--- config.mk ---
export PLATFORM = ihp-sg13g2
export DESIGN_NAME = neuron_loader
export DESIGN_NICKNAME = d
export VERILOG_FILES = /design/src/rtl/neuron_loader.sv
export SDC_FILE = /design/constraint.sdc
export NUM_CORES = 1
export LEC_CHECK = 0
export BUFFER_PORTS_ARGS = -buffer_cell sg13g2_buf_2
export CAP_MARGIN = 30
export CORE_ASPECT_RATIO = 2
export CORE_MARGIN = 17
export CORE_UTILIZATION = 43
export CTS_BUF_LIST = sg13g2_buf_4 sg13g2_buf_8
export DETAILED_ROUTE_END_ITERATION = 16
export GPL_ROUTABILITY_DRIVEN = 0
export PLACE_DENSITY = 0.7
export SETUP_SLACK_MARGIN = 0.05
export SYNTH_ARGS = -nofsm -noshare
export SYNTH_HDL_FRONTEND = slang
export SYNTH_SLANG_ARGS = --single-unit
export TNS_END_PERCENT = 1
--- constraint.sdc ---
create_clock -name clk -period 2.46 [get_ports clk]
set_input_delay 0.369 -clock clk [delete_from_list [all_inputs] [get_ports clk]]
set_output_delay 0.369 -clock clk [all_outputs]
set_load 0.1 [all_outputs]
--- src/rtl/neuron_loader.sv ---
// neuron_loader: collects N activation/weight beats into registered vectors, captures the neuron result and holds it for downstream
module neuron_loader #(
  parameter int N  = 2,
  parameter int QM = 3,
  parameter int QN = 5,
  parameter int WM = 6,
  parameter int WN = 10
) (
  input  logic                     clk,
  input  logic                     rst,
  input  logic                     s_valid,
  output logic                     s_ready,
  input  logic [QM+QN-1:0]         s_data,
  input  logic [WM+WN-1:0]         s_weight,
  input  logic                     s_last,
  input  logic                     bias_we,
  input  logic [QM+QN-1:0]         bias_in,
  output logic [N*(QM+QN)-1:0]     in_vec,
  output logic [N*(WM+WN)-1:0]     w_vec,
  output logic [QM+QN-1:0]         bias_out,
  input  logic [QM+QN-1:0]         nrn_out,
  output logic                     m_valid,
  input  logic                     m_ready,
  output logic [QM+QN-1:0]         m_data,
  output logic [15:0]              frame_cnt,
  output logic                     frame_err
);
  localparam int DW = QM + QN;
  localparam int WW = WM + WN;
  localparam int CW = $clog2(N);
  typedef enum logic [1:0] {LOAD, CAPTURE, HOLD} state_t;
  state_t state, state_n;
  logic [CW-1:0] cnt;
  logic acc, full, done;
  assign s_ready = state == LOAD && !rst;
  assign acc = s_valid && s_ready;
  assign full = cnt == CW'(N - 1);
  assign done = state == HOLD && m_ready;
  always_comb begin
    state_n = state;
    state_n = state == LOAD ? (acc && full && s_last ? CAPTURE : LOAD) :
              state == CAPTURE ? HOLD : (m_ready ? LOAD : HOLD);
  end
  always_ff @(posedge clk) begin
    if (rst) begin
      state     <= LOAD;
      cnt       <= '0;
      m_valid   <= 1'b0;
      m_data    <= '0;
      in_vec    <= '0;
      w_vec     <= '0;
      bias_out  <= '0;
      frame_cnt <= '0;
      frame_err <= 1'b0;
    end else begin
      state     <= state_n;
      cnt       <= !acc ? cnt : (full || s_last) ? '0 : cnt + CW'(1);
      frame_err <= acc && (full != s_last);
      if (acc) begin
        in_vec[int'(cnt)*DW +: DW] <= s_data;
        w_vec[int'(cnt)*WW +: WW]  <= s_weight;
      end
      if (state == CAPTURE) begin
        m_data  <= nrn_out;
        m_valid <= 1'b1;
      end else if (done) m_valid <= 1'b0;
      if (bias_we) bias_out <= bias_in;
      frame_cnt <= frame_cnt + 16'(done);
    end
  end
endmodule

# After elaboration in Yosys (flattened, before gate mapping)
# Cells that the tools add are included.
[op_classes]
n_addsub = 4
eq_ne = 3
shifts = 4
n_mux = 9
n_reduce_logical = 10
[op_table]
columns = ["op", "n"]
rows = [
  ["negator 4 -> 33 bit", 1],
  ["negator 5 -> 33 bit", 1],
  ["variable shift 16 x 33 -> 32 bit, first input constant", 1],
  ["variable shift 8 x 33 -> 16 bit, first input constant", 1],
  ["indexed part select 16 x 33 -> 32 bit", 1],
  ["indexed part select 8 x 33 -> 16 bit", 1],
  ["bitwise mux 32 bit", 1],
  ["adder 16 x 1 -> 16 bit", 1],
  ["bitwise mux 16 bit", 1],
  ["logical AND 1 bit", 6],
  ["two-way mux 2 bit", 3],
  ["two-way mux 1 bit", 4],
  ["equality test 2 x 1 -> 1 bit, second input constant", 1],
  ["equality test 2 bit, second input constant", 1],
  ["logical NOT 2 bit", 1],
  ["nonzero test 2 bit", 1],
  ["adder 1 bit, second input constant", 1],
  ["logical NOT 1 bit", 1],
  ["logical OR 1 bit", 1],
  ["!= test 1 bit", 1],
]
[totals]
reg_bits = 85
wordCells = 39

# Logic depth before layout (Yosys ltp)
# Gate-level depths: netlist (run 1).
[logic_depth]
word_depth = 7
mapped_depth = 7

# Worst setup path after synthesis (run 1)
# Ideal clock, no wire load.
[synth_path]
path_type = "input to register"
start = "in rst"
end = "reg w_vec[19]"
setup_time_ns = 0.126
t_arrival_ns = 1.494
path_slack_ns = 0.840
stages = 6
path_cell_list = "nor3_2 > and3_1 > buf_2 > buf_2 > nand2_1 > a21oi_1"
[synth_between]
elab_chain_cells = 3
[synth_lines]
columns = ["element", "line", "text"]
rows = [
  ["from (decl)", "10", "input logic rst,"],
  ["logical NOT 1 bit", "35", "assign s_ready = state == LOAD && !rst;"],
  ["logical AND 1 bit", "35", ""],
  ["logical AND 1 bit", "36", "assign acc = s_valid && s_ready;"],
  ["to (signal, indexed assignment)", "61", "w_vec[int'(cnt)*WW +: WW] <= s_weight;"],
  ["to (decl)", "19", "output logic [N*(WM+WN)-1:0] w_vec,"],
]
# Parallel ways exist; a longest one is shown, timed or not.
# A chain may end at the register's enable or synchronous reset.

# Worst setup path in the final report (run 1)
[layout_path]
start = "reg frame_cnt[1]"
end = "reg frame_cnt[9]"
[layout_between]
elab_chain_cells = 1
[layout_lines]
columns = ["element", "line", "text"]
rows = [
  ["from (decl)", "25", "output logic [15:0] frame_cnt,"],
  ["from (signal assigned)", "68", "frame_cnt <= frame_cnt + 16'(done);"],
  ["adder 16 x 1 -> 16 bit", "68", ""],
]
# Every way passes these cells.

==> results of run 1 <==
-- state kept, by name, summed over array words and instances, names as in the netlist --
register,flops
w_vec,32
frame_cnt,16
in_vec,16
bias_out,8
m_data,8
state,2
cnt,1
frame_err,1
m_valid,1
-- metrics by stage --
stage	power (uW)	setup slack [ns]
global placement	2170	0.970
floorplan	2100	0.840
CTS	3060	1.07
detailed placement	2180	0.898
global route	3120	0.903
finish	3040	1.06
-- critical path, cell delays in order (launching register included) --
cell and delay, ns:
sg13g2_dfrbpq_1 0.23, sg13g2_nand3_1 0.24, sg13g2_or4_1 0.34, sg13g2_buf_1 0.18, sg13g2_or3_2 0.20, sg13g2_a21oi_1 0.08
-- power breakdown --
part	total, uW	internal (uW)	switching, uW
registers	1920	1910	10.8
logic	238	54.9	183
clock network	881	516	365
-- per-layer routing --
layer / vias to the layer above / track usage / routed length [um] / part of all wire
Metal1: 1756 / - / - / -
Metal2: 1406 / 0.221 / 8850 / 0.60
Metal3: 32 / 0.105 / 5790 / 0.39
Metal4: 0 / 0 / 150 / 0.010
Metal5: - / 0 / 0 / 0
-- logic make-up after synthesis --
family          Yosys count
compound gates           85
xor+xnor                  8
buf+inv                  34
flops                    85
other cells               1
simple gates            180
-- placed cells by master (no fill, tap or decap), types with 2 or more instances in the layout --
cell type and n:
sg13g2_and3_1 3, sg13g2_nand4_1 2, sg13g2_nand2b_1 9, sg13g2_or3_2 4, sg13g2_buf_2 128, sg13g2_nand2_1 127, sg13g2_nand3b_1 4, sg13g2_or3_1 2
sg13g2_buf_1 29, sg13g2_nor2_1 12, sg13g2_nor3_1 3, sg13g2_buf_8 17, sg13g2_inv_1 19, sg13g2_and2_1 3, sg13g2_dfrbpq_1 85, sg13g2_o21ai_1 11
sg13g2_a21oi_1 74, sg13g2_xnor2_1 8, sg13g2_tiehi 85, sg13g2_nand3_1 6
-- cells in the mapped netlist, types with 2 or more instances --
cell type	number	share of area
sg13g2_nand2_1	127	0.13
sg13g2_dfrbpq_1	85	0.61
sg13g2_a21oi_1	74	0.098
sg13g2_buf_1	14	0.015
sg13g2_nor2_1	12	0.013
sg13g2_o21ai_1	11	0.015
sg13g2_nand2b_1	9	0.012
sg13g2_buf_2	8	0.011
sg13g2_inv_1	8	0.0064
sg13g2_xnor2_1	8	0.017
sg13g2_nand3_1	6	0.0080
sg13g2_nand3b_1	4	0.0074
sg13g2_or3_2	4	0.0085
sg13g2_and2_1	3	0.0040
sg13g2_and3_1	3	0.0056
sg13g2_nor3_1	3	0.0040
sg13g2_buf_4	2	0.0042
sg13g2_nand4_1	2	0.0032
sg13g2_or3_1	2	0.0037
-- worst paths after layout --
kind | cells past startpoint | to | from | slack (ns)
worst max register to register | 5 | frame_cnt[9]$_SDFF_PP0_ | frame_cnt[1]$_SDFF_PP0_ | 1.06
worst min-delay path | 2 | cnt$_SDFFE_PP0P_ | rst | 0.29
worst min register to register | 2 | w_vec[18]$_SDFFE_PP0P_ | w_vec[18]$_SDFFE_PP0P_ | 0.30
worst max-delay path | 5 | frame_cnt[9]$_SDFF_PP0_ | frame_cnt[1]$_SDFF_PP0_ | 1.06
-- cell type report --
class / count / area (um^2)
clock buffers: 17 / 401
clock inverters: 11 / 59.9
fillers: 877 / 6430
inverters: 8 / 43.5
multi-input cells: 273 / 2360
flip-flops and latches: 85 / 4160
tie cells: 85 / 617
repair buffers: 157 / 1370
==> run summary, run 1 <==
The run finished, with violations left. The final reports fail on fanout limit. The tools report the library cell used as clock root buffer as sg13g2_buf_8. Simple-gate area share of the yosys netlist: 0.215.

CTS built an H-tree with a depth of 4. The number of antenna violations at the first check in global routing was 0. The share of layout cells above drive strength 1 is 0.237, and the final routed DRC violation total is 0.

The tools report the final setup violation count as 0. No sink is reached through more buffers than the 2 on the longest clock path. The logs give 0.288 ns for the worst slack on hold paths and 27 for the number of unique standard cell types used by synthesis. The initial cell density of the core was 0.443. The net count of the finished layout is 673.

The endpoint arrival time on the critical path came out at 1.50 ns. Post-synthesis mux area share: 0. The mapped netlist covers 0.00684 mm^2. The tools report the kind of launch point of the worst setup path as a flip-flop.

Number of hold violations in the final report: 0. The number of hold buffers added after CTS was 0. The horizontal die dimension works out to 123 um. Once placement finished, the instance area stood at 0.00855 mm^2.

VDD sags by at most 3.36 mV. Total negative setup slack: 0 ns. The tightest min-delay check is of the in -> reg type.

The run gives 0 as the number of gates resized after cts. After detailed routing, the average wire length per cell comes to 23.2 um. The tools report the share of the yosys chip area belonging to registers as 0.608.

The clock transition at the registers of the reported paths was 0.03 ns. Across the run, the number of max-cap violations was 0. The clock arrives with 0.00618 ns of skew. The tools report the worst slew slack as a fraction of its limit as 0.880. Clock latency on the worst-skew pair, taken at its later pin, is 0.23 ns. For the number of pins with negative max-slew slack in the final report, the log shows 0. The fraction of the mapped netlist area in compound gates came out at 0.113. Setup repair after global routing left no endpoint under its margin. The first global-routing pass estimated 22.0 mm of wire.

The synthesis-to-layout area growth was 31.7%; the total number of clock tree sinks was 85. The initialized floorplan defines 46 standard-cell rows. For this run, the leading register cell type out of synthesis is sg13g2_dfrbpq_1. For the all-layer global routing usage, the log shows 0.0778. Detailed placement finished with a half-perimeter wire length of 12.2 mm. The post-synthesis area per instance is 17.4 um^2, and the final wirelength is 14.8 mm.

129 I/O pins were placed. During tapcell insertion the tool placed 0 well taps. The final period utilization is 0.567, and the total global routing overflow is 0. The tools report the number of cells after detailed placement as 608. The worst setup path is captured at a flip-flop.

The number of warnings issued by yosys was 1; the largest net degree at the start of global routing was 17. The smallest clock period supported by the final layout is computed as 1.40 ns. The final core area utilization is 0.584.

The count of buffers added on input and output ports is 128. For the total die area, the log shows 0.0262 mm^2. By area, the combinational part of the netlist is dominated by simple AND/OR/NAND/NOR gates. Counting the buffers created by CTS gives 17. Dividing the detail-routed via count by the number of cells gives 5.02.

Number of buffers inserted by post-CTS setup repair: 0. The count of nets left with antenna violations once routing finished came out at 0. Summed over all cells, the static leakage comes to 0.439 uW. TritonCTS built the clock tree. Synthesis inferred 85 register bits. Number of max-fanout violations in the final report: 1. The first detailed-routing pass took 4 iterations. The initial DRC count was 143. The highest attainable clock frequency came out at 0.717 GHz.

Maximum fanout along the worst path: 8. For this design the ratio of total power to cell area is 337 mW/mm^2. The die is 212 um tall.

The final cell count without fillers came out at 636. The finished cells cover 0.00901 mm^2. The via count of the first global-routing pass was 3214; the synthesized-area fraction occupied by xor and xnor cells was 0.0170. For the pin with the worst max-slew slack, the measured transition is 0.300 ns. The number of antenna diodes in the final layout is 0.

Data on the critical path is required at its endpoint by 2.56 ns. The run gives 0.0154 mm^2 as the core outline area. Cell count after synthesis: 393.

The run gives 3194 as the overall via count from detail_route. The critical path is of the reg -> reg type.
(Power assumes the default switching activity.)
==> inputs of run 2 (changes only) <==
- ABC_AREA: not set -> 1
- PLACE_DENSITY: 0.7 -> 0.74
- clock period: 2.46 -> 1.12 ns (I/O delays scaled with it)
==> run 2 against run 1 <==
Effect of this change:
- the run ends with fanout limit, setup timing unresolved
- clock power increased by 120%
- synthesized area decreased by 6.5%
- hold slack got worse by 0.20 ns
- largest cell class unchanged
==> run summary, run 2 <==
The flow ran to the end, but the final reports show violations. The final reports fail on fanout limit, setup timing. The number of warnings issued by yosys came out at 1.

Summed over all nets, wire length on Metal3 after detailed routing comes to 5.56 mm. The kind of end point of the critical path is a flip-flop. The type of the worst setup path was reg -> reg. For the number of max-fanout violations in the final report, the log shows 1. Static timing analysis puts the maximum clock frequency at 0.652 GHz. The average wire per standard cell came out at 21.5 um. The proportion of power drawn by the clock network was 0.276; the synthesized-area fraction occupied by xor and xnor cells was 0. The initial cell density of the core came out at 0.438. The tools report the number of diodes as 0. The standard-cell row count was 45. The library cell used most frequently in the layout, excluding fill and tap cells, is sg13g2_buf_2.

The tools report the number of buffers added by the clock tree synthesis step as 17. Leaving out fill and tap cells, the most frequent cells in the layout are sg13g2_buf_2, sg13g2_tiehi, sg13g2_dfrbpq_1, sg13g2_inv_1, sg13g2_a21oi_1. The simple-gate area share of the yosys netlist was 0.0837; the area of the multi-input gates was 0.00178 mm^2. The post-synthesis mux area share was 0.

The tools report the number of antenna violations at the first check in global routing as 0. Setup repair after global routing could not meet its margin everywhere. The register ranked first by flip-flop count is w_vec.

The cell seen most often among critical-path stages is sg13g2_nor3_2. The final period utilization is 1.37, and the placed wire-length estimate after detailed placement is 11.2 mm. The insertion delay to the later sink of the worst-skew pair came out at 0.23 ns. During I/O placement, the number of pins put on the boundary was 129. The first TritonRoute pass finished after 4 iterations. For the pin with the worst max-slew slack, the measured transition is 0.225 ns. The overall via count from detail_route was 3165. The slowest stage of the critical path belongs to the cell sg13g2_dfrbpq_2.

The tools report the required time of the critical path as 1.23 ns. The switching portion of total power is 0.206, and the final setup violation count is 9. The share of layout cells above drive strength 1 was 0.299; the number of hold violations in the final report was 0. The core outline area was 0.0146 mm^2. In the post-synthesis netlist, the cell with the most instances is sg13g2_dfrbpq_1. The worst setup path is launched from a flip-flop. Share of the yosys chip area belonging to registers: 0.651.

STA puts the critical path data arrival time at 1.64 ns. Summed over all nets, the switching power comes to 1460 uW. The commonest cells after synthesis are sg13g2_dfrbpq_1, sg13g2_a21oi_1, sg13g2_o21ai_1, sg13g2_inv_1, sg13g2_buf_1. The run gives 0 as the final routed DRC violation total. From synthesis to final layout, the design area changed by 46.5%. The top cell type's share of synthesized area came out at 0.651. The register with the most flip-flops in the layout has 32 of them. The delay contributed by the slowest stage of the critical path was 0.19 ns. Input and output buffers added on the ports amount to 128. The clock transition at the registers of the reported paths was 0.03 ns. Traced cell by cell, the critical path runs through nand2_2 -> nor3_2 -> nand4_1 -> nor3_2 -> nand3_1 -> nor3_2 -> nand3_1 -> nor3_2 -> nand2_2 -> nand2b_2 -> nor2b_2. Counting along the longest clock path gives a buffer depth of 2.

The run gives 679 as the final-stage net count. For the number of pins with negative max-slew slack in the final report, the log shows 0. Among all flip-flop cells after synthesis, the most frequent one is sg13g2_dfrbpq_1. TritonCTS built the clock tree. The logs give 4 for the total number of H-tree levels and 7.04 mV for the worst voltage drop across the vdd grid. The run gives 611 as the number of cells after detailed placement.

The run gives 0 as the number of well-tap cells placed. A synthesized cell averages 17.8 um^2. In this run the clock root is driven by a sg13g2_buf_8. Internal power comes to 5610 uW. The tools report the sequential group share of total power as 0.608.

Subtracting the final worst setup slack from the clock period gives 1.53 ns. Between clock sinks in the finished design, the worst skew comes to 0.00503 ns. In this run, the number of DRC markers left after iteration 0 of detailed routing was 130.

In the final layout, the registers with the most flip-flops are w_vec: 32 flops, frame_cnt: 16 flops, in_vec: 16 flops. For this design the ratio of total power to cell area is 754 mW/mm^2. The all-layer global routing usage came out at 0.0782.

The min-delay analysis places its worst path in the category in -> reg. Of all cell types, the one taking the most synthesized area is sg13g2_dfrbpq_1. After detailed routing, the number of vias per cell comes to 4.90. The run gives 0 as the max-cap check violation count.

After synthesis, the largest family of logic cells by area is compound AO/OA/AOI/OAI gates. Yosys attributes the largest share of cell area to sg13g2_dfrbpq_1, sg13g2_a21oi_1, sg13g2_o21ai_1. The relative contribution of combinational cells to total power was 0.116. The post-route cell area is 0.00937 mm^2, and the worst slew slack as a fraction of its limit is 0.910. The horizontal die dimension came out at 120 um. The run gives 0.00417 mm^2 as the area occupied by registers.

In this run, synthesis produced a sequential element count of 85. Hold repair after CTS inserted 0 buffers. The standby leakage power is 0.394 uW, and the least setup slack across all paths after layout is -0.413 ns. The routed design uses 152 um of Metal4 wire. The die is 206 um tall. The mapped netlist covers 0.00640 mm^2.

The total buffers and inverters traversed by the critical path was 0. Synthesis produced 360 cells. The fraction of the mapped netlist area in compound gates is 0.189. Entering global routing, the biggest net connects 17 pins. Global routing finished with a remaining overflow of 0. The filler cells instantiated in the layout total 733. The kind of cell with the highest combined delay along the critical path is simple AND/OR/NAND/NOR gates. First-pass GRT wire length: 21.1 mm.

The via count of the first global-routing pass was 3223. The logs give 85 for the total number of clock tree sinks and 0 for the remaining antenna violation count. Summing all placed instances gives a cell area of 0.00868 mm^2. Before CTS, the worst setup slack after placement is -0.528 ns. For this run, the number of standard cells in the final layout without fillers is 646. After detailed routing, the wire length on Metal2 is 8.16 mm. The logs give 0.0248 mm^2 for the total die area and 16 for the number of unique standard cell types used by synthesis. The final wirelength is 13.9 mm, and the maximum fanout along the worst path is 4.
==> run 2: changes by cell type in the layout (fill, tap and decap cells not counted), moves of 7 or more <==
cell             delta
sg13g2_nand2b_1     -9
sg13g2_buf_8       +14
sg13g2_a21oi_1      -7
sg13g2_nor3_1      +11
sg13g2_xnor2_1      -8
sg13g2_o21ai_1     +55
sg13g2_buf_1       +11
sg13g2_inv_1       +53
sg13g2_nand2_1    -121
sg13g2_buf_2        +7
==> run 2: repair_timing <==
item | CTS | global route
setup buffers | 3 | 0
endpoints found under the setup margin | 54 | 60
resized for setup | 19 | 9
pin swaps | 8 | 4
==> run 2: layout make-up <==
class                   count  share of cell area
inverters                  58              0.0339
tie cells                  85              0.0658
multi-input cells         193               0.190
clock inverters            15             0.00871
repair buffers            193               0.213
clock buffers              17              0.0428
flip-flops and latches     85               0.446
==> run 2: per-layer routing <==
layer   part of all wire  vias up  GRT usage
Metal5           0.00022        -          0
Metal4             0.011        2          0
Metal3              0.40       41      0.111
Metal2              0.59     1388      0.212
Metal1                 -     1734          -
==> run 2: final timing paths <==
kind	start	to	slack, ns	depth (start not counted)
setup / recovery	state[1]$_SDFF_PP0_	frame_cnt[15]$_SDFF_PP0_	-0.41	11
setup reg to reg	state[1]$_SDFF_PP0_	frame_cnt[15]$_SDFF_PP0_	-0.41	11
hold / removal	s_last	frame_err$_SDFF_PP0_	0.09	2
hold reg to reg	cnt$_SDFFE_PP0P_	frame_err$_SDFF_PP0_	0.31	1
==> run 2: cells by family after synthesis <==
logic type	count (synthesis)
DFF	85
buffers and inverters	81
and+or+nand+nor	60
AOI/OAI and AO/OA	133
other	1
==> run 2: power by group through the flow <==
stage	registers, uW	clock network (uW)	logic, uW
2_1_floorplan	4710	0	165
3_3_place_gp	4330	0	784
3_5_place_dp	4330	0	793
4_1_cts	4300	2010	808
5_1_grt	4300	2120	863
6_report	4300	1950	818
==> run 2: per-stage QoR <==
step,utilization,hold slack [ns],setup TNS (ns),power [uW]
3_3_place_gp,0.594,0.280,-1.82,5120
5_1_grt,0.641,0.0804,-5.58,7290
6_report,0.641,0.0893,-2.22,7070
2_1_floorplan,-,0.244,-30.41,4870
3_5_place_dp,0.594,0.293,-3.37,5130
4_1_cts,0.638,0.0765,-2.51,7110
==> inputs of run 3 (changes only) <==
- CORE_UTILIZATION: 43 -> 47
- PLACE_DENSITY: 0.74 -> 0.79
==> run 3 against run 2 <==
Effect of this change:
- the flow still finishes with violations (fanout limit, setup timing)
- worst setup slack better by 0.028 ns
- combinational power down 2%
- hold slack better by 0.011 ns
- sequential power about the same
- utilization up 5.4 points
- largest cell class unchanged
- largest power group unchanged
==> run summary, run 3 (same netlist as run 2, synthesis figures left out) <==
The flow ran to the end, but the final reports show violations. The final reports fail on fanout limit, setup timing. The area occupied by registers is 0.00417 mm^2, and the number of well-tap cells placed is 0. The design draws 7050 uW. Endpoint arrival time on the critical path: 1.62 ns. The largest individual stage delay along the critical path comes from the cell sg13g2_dfrbpq_2. The final core area utilization is 0.695. Setup repair after global routing could not meet its margin everywhere. The floorplan has 43 rows.

For the remaining antenna violation count, the log shows 0. The classification of the worst-slack hold path was in -> reg. The logs give 0 for the number of hold violations in the final report and 2 for the maximum clock insertion buffer count.

Static timing analysis puts the maximum clock frequency at 0.664 GHz. The run gives 17 as the number of buffers added by the clock tree synthesis step. The tree is rooted in a sg13g2_buf_8.

The time the worst path needs with I/O delays and setup came out at 1.50 ns. Buffers inserted to repair hold after CTS numbered 0. TritonCTS built the clock tree. Horizontal die dimension: 116 um.

The number of max-fanout violations in the final report is 1. The number of pins with negative max-slew slack in the final report is 0. The kind of end point of the critical path is a flip-flop.

In this run the number of H-tree levels came out at 4. Among the stages of the critical path, the cell type that occurs most often is sg13g2_nor3_2. The max-cap check violation count came out at 0. The floorplan step defined a die boundary enclosing 0.0232 mm^2. The initial DRC count was 140; the number of input and output port buffers inserted was 128. The share of layout cells above drive strength 1 is 0.295. The average wire per standard cell came out at 21.2 um. The register ranked first by flip-flop count was w_vec. The total overflow left after global routing is 0. The number of antenna violations at the first check in global routing is 0. The final-stage net count is 684, and the final period utilization is 1.34. The die boundary height is 199 um. The least setup slack across all paths after layout came out at -0.385 ns. For the worst slew slack as a fraction of its limit, the log shows 0.911.

On the critical path the largest part of the delay comes from simple AND/OR/NAND/NOR gates. In the final layout, the registers with the most flip-flops are w_vec: 32 flops, frame_cnt: 16 flops, in_vec: 16 flops. The final wirelength was 13.8 mm; the required time of the critical path was 1.24 ns.

After routing the design area is 0.00928 mm^2. Most frequent standard cell in the layout excluding fill and tap cells: sg13g2_buf_2. The critical path goes through nand2_2 -> nor3_2 -> nand4_1 -> nor3_2 -> nand3_1 -> nor3_2 -> nand3_1 -> nor3_2 -> nand3_1 -> nand2_2 -> nor2b_2. Detailed routing inserted a total of 3086 vias. The multi-input combinational cells in the finished layout cover a total of 0.00177 mm^2.

The largest single stage delay on the critical path is 0.19 ns. The placed wire-length estimate after detailed placement was 11.4 mm; the synthesis-to-layout area growth was 45.0%. The initial cell density of the core is 0.479. The standby leakage power was 0.315 uW; the post-detailed-placement cell area was 0.00867 mm^2.

Power spread over the standard cell area amounts to 761 mW/mm^2. After filler insertion, the fill cell instance count of the layout stands at 650. The run gives 3227 as the via count of the first global-routing pass. Setup violations remaining at the end of the flow were counted as 13. The total number of clock tree sinks is 85. Setup total negative slack on the finished layout was measured at -2.20 ns.

Clock-pin slew was measured on the worst setup and hold paths at 0.03 ns. The run gives 129 as the number of top-level pins. The flip-flop count of the largest register, all copies and words added is 32.

Together, buffers and inverters on the worst path number 0. The worst setup path is of the reg -> reg kind. In this run, placement finished with an instance count of 617. The all-layer global routing usage is 0.0844.

The worst clock skew on the final layout is 0.00418 ns, and the insertion delay to the later sink of the worst-skew pair is 0.23 ns. The core region is 0.0133 mm^2. The maximum fanout along the worst path is 4. The top cell types in the final layout, fill and taps aside, are sg13g2_buf_2, sg13g2_tiehi, sg13g2_dfrbpq_1, sg13g2_inv_1, sg13g2_a21oi_1. The transition time at the pin with the least slew margin is 0.224 ns, and the final routed DRC violation total is 0. The largest net degree at the start of global routing is 17. 0 antenna diodes ended up in the layout. Before antenna repair, the detailed router went through 4 iterations. The first global-routing pass estimated 21.3 mm of wire. The kind of launch point of the worst setup path was a flip-flop. For this run, the number of standard cells in the final layout without fillers is 651. The worst-case IR drop observed on VDD is 13.6 mV.

Number of vias per cell after detailed routing: 4.74.
[run 3: cell types whose count changed in the layout (fill, tap and decap cells not counted), sizes merged]
cell / before / now
buf: 210 / 215
[run 3: final timing paths]
check	from	endpoint	slack (ns)	cells after the start
max	state[1]$_SDFF_PP0_	frame_cnt[15]$_SDFF_PP0_	-0.38	11
max reg2reg	state[1]$_SDFF_PP0_	frame_cnt[15]$_SDFF_PP0_	-0.38	11
min	rst	state[1]$_SDFF_PP0_	0.10	2
min reg2reg	m_valid$_SDFFE_PP0P_	m_valid$_SDFFE_PP0P_	0.31	2
[run 3: routing by layer]
layer	track usage	part of all wire	wire length, um	up-vias
Metal5	0	0	0	-
Metal4	0	0.0086	119	0
Metal3	0.114	0.38	5290	27
Metal2	0.242	0.61	8400	1322
Metal1	-	-	-	1737
[run 3: timing repair]
action	4_1_cts	5_1_grt
setup buffers	1	1
cloned	0	0
resized for setup	12	10
pin swaps	2	1
endpoints found under the setup margin	55	64
[run 3: metrics by stage]
step	worst slack, ns	hold slack (ns)
after floorplan	-0.617	0.244
after global placement	-0.367	0.277
after detailed placement	-0.419	0.305
after CTS	-0.400	0.0857
after global routing	-0.533	0.0824
final	-0.385	0.100
[run 3: final cells by class]
cell class,instances,share of cell area
sequential,85,0.450
timing repair buffer,198,0.206
clock inverter,15,0.00880
inverter,58,0.0340
multi-input combinational,193,0.191
tie,85,0.0665
clock buffer,17,0.0432
[run 3: where the power goes]
part	switching (uW)	internal, uW
Combinational	603	201
Clock	810	1150
Sequential	41.6	4250
Total	1450	5600
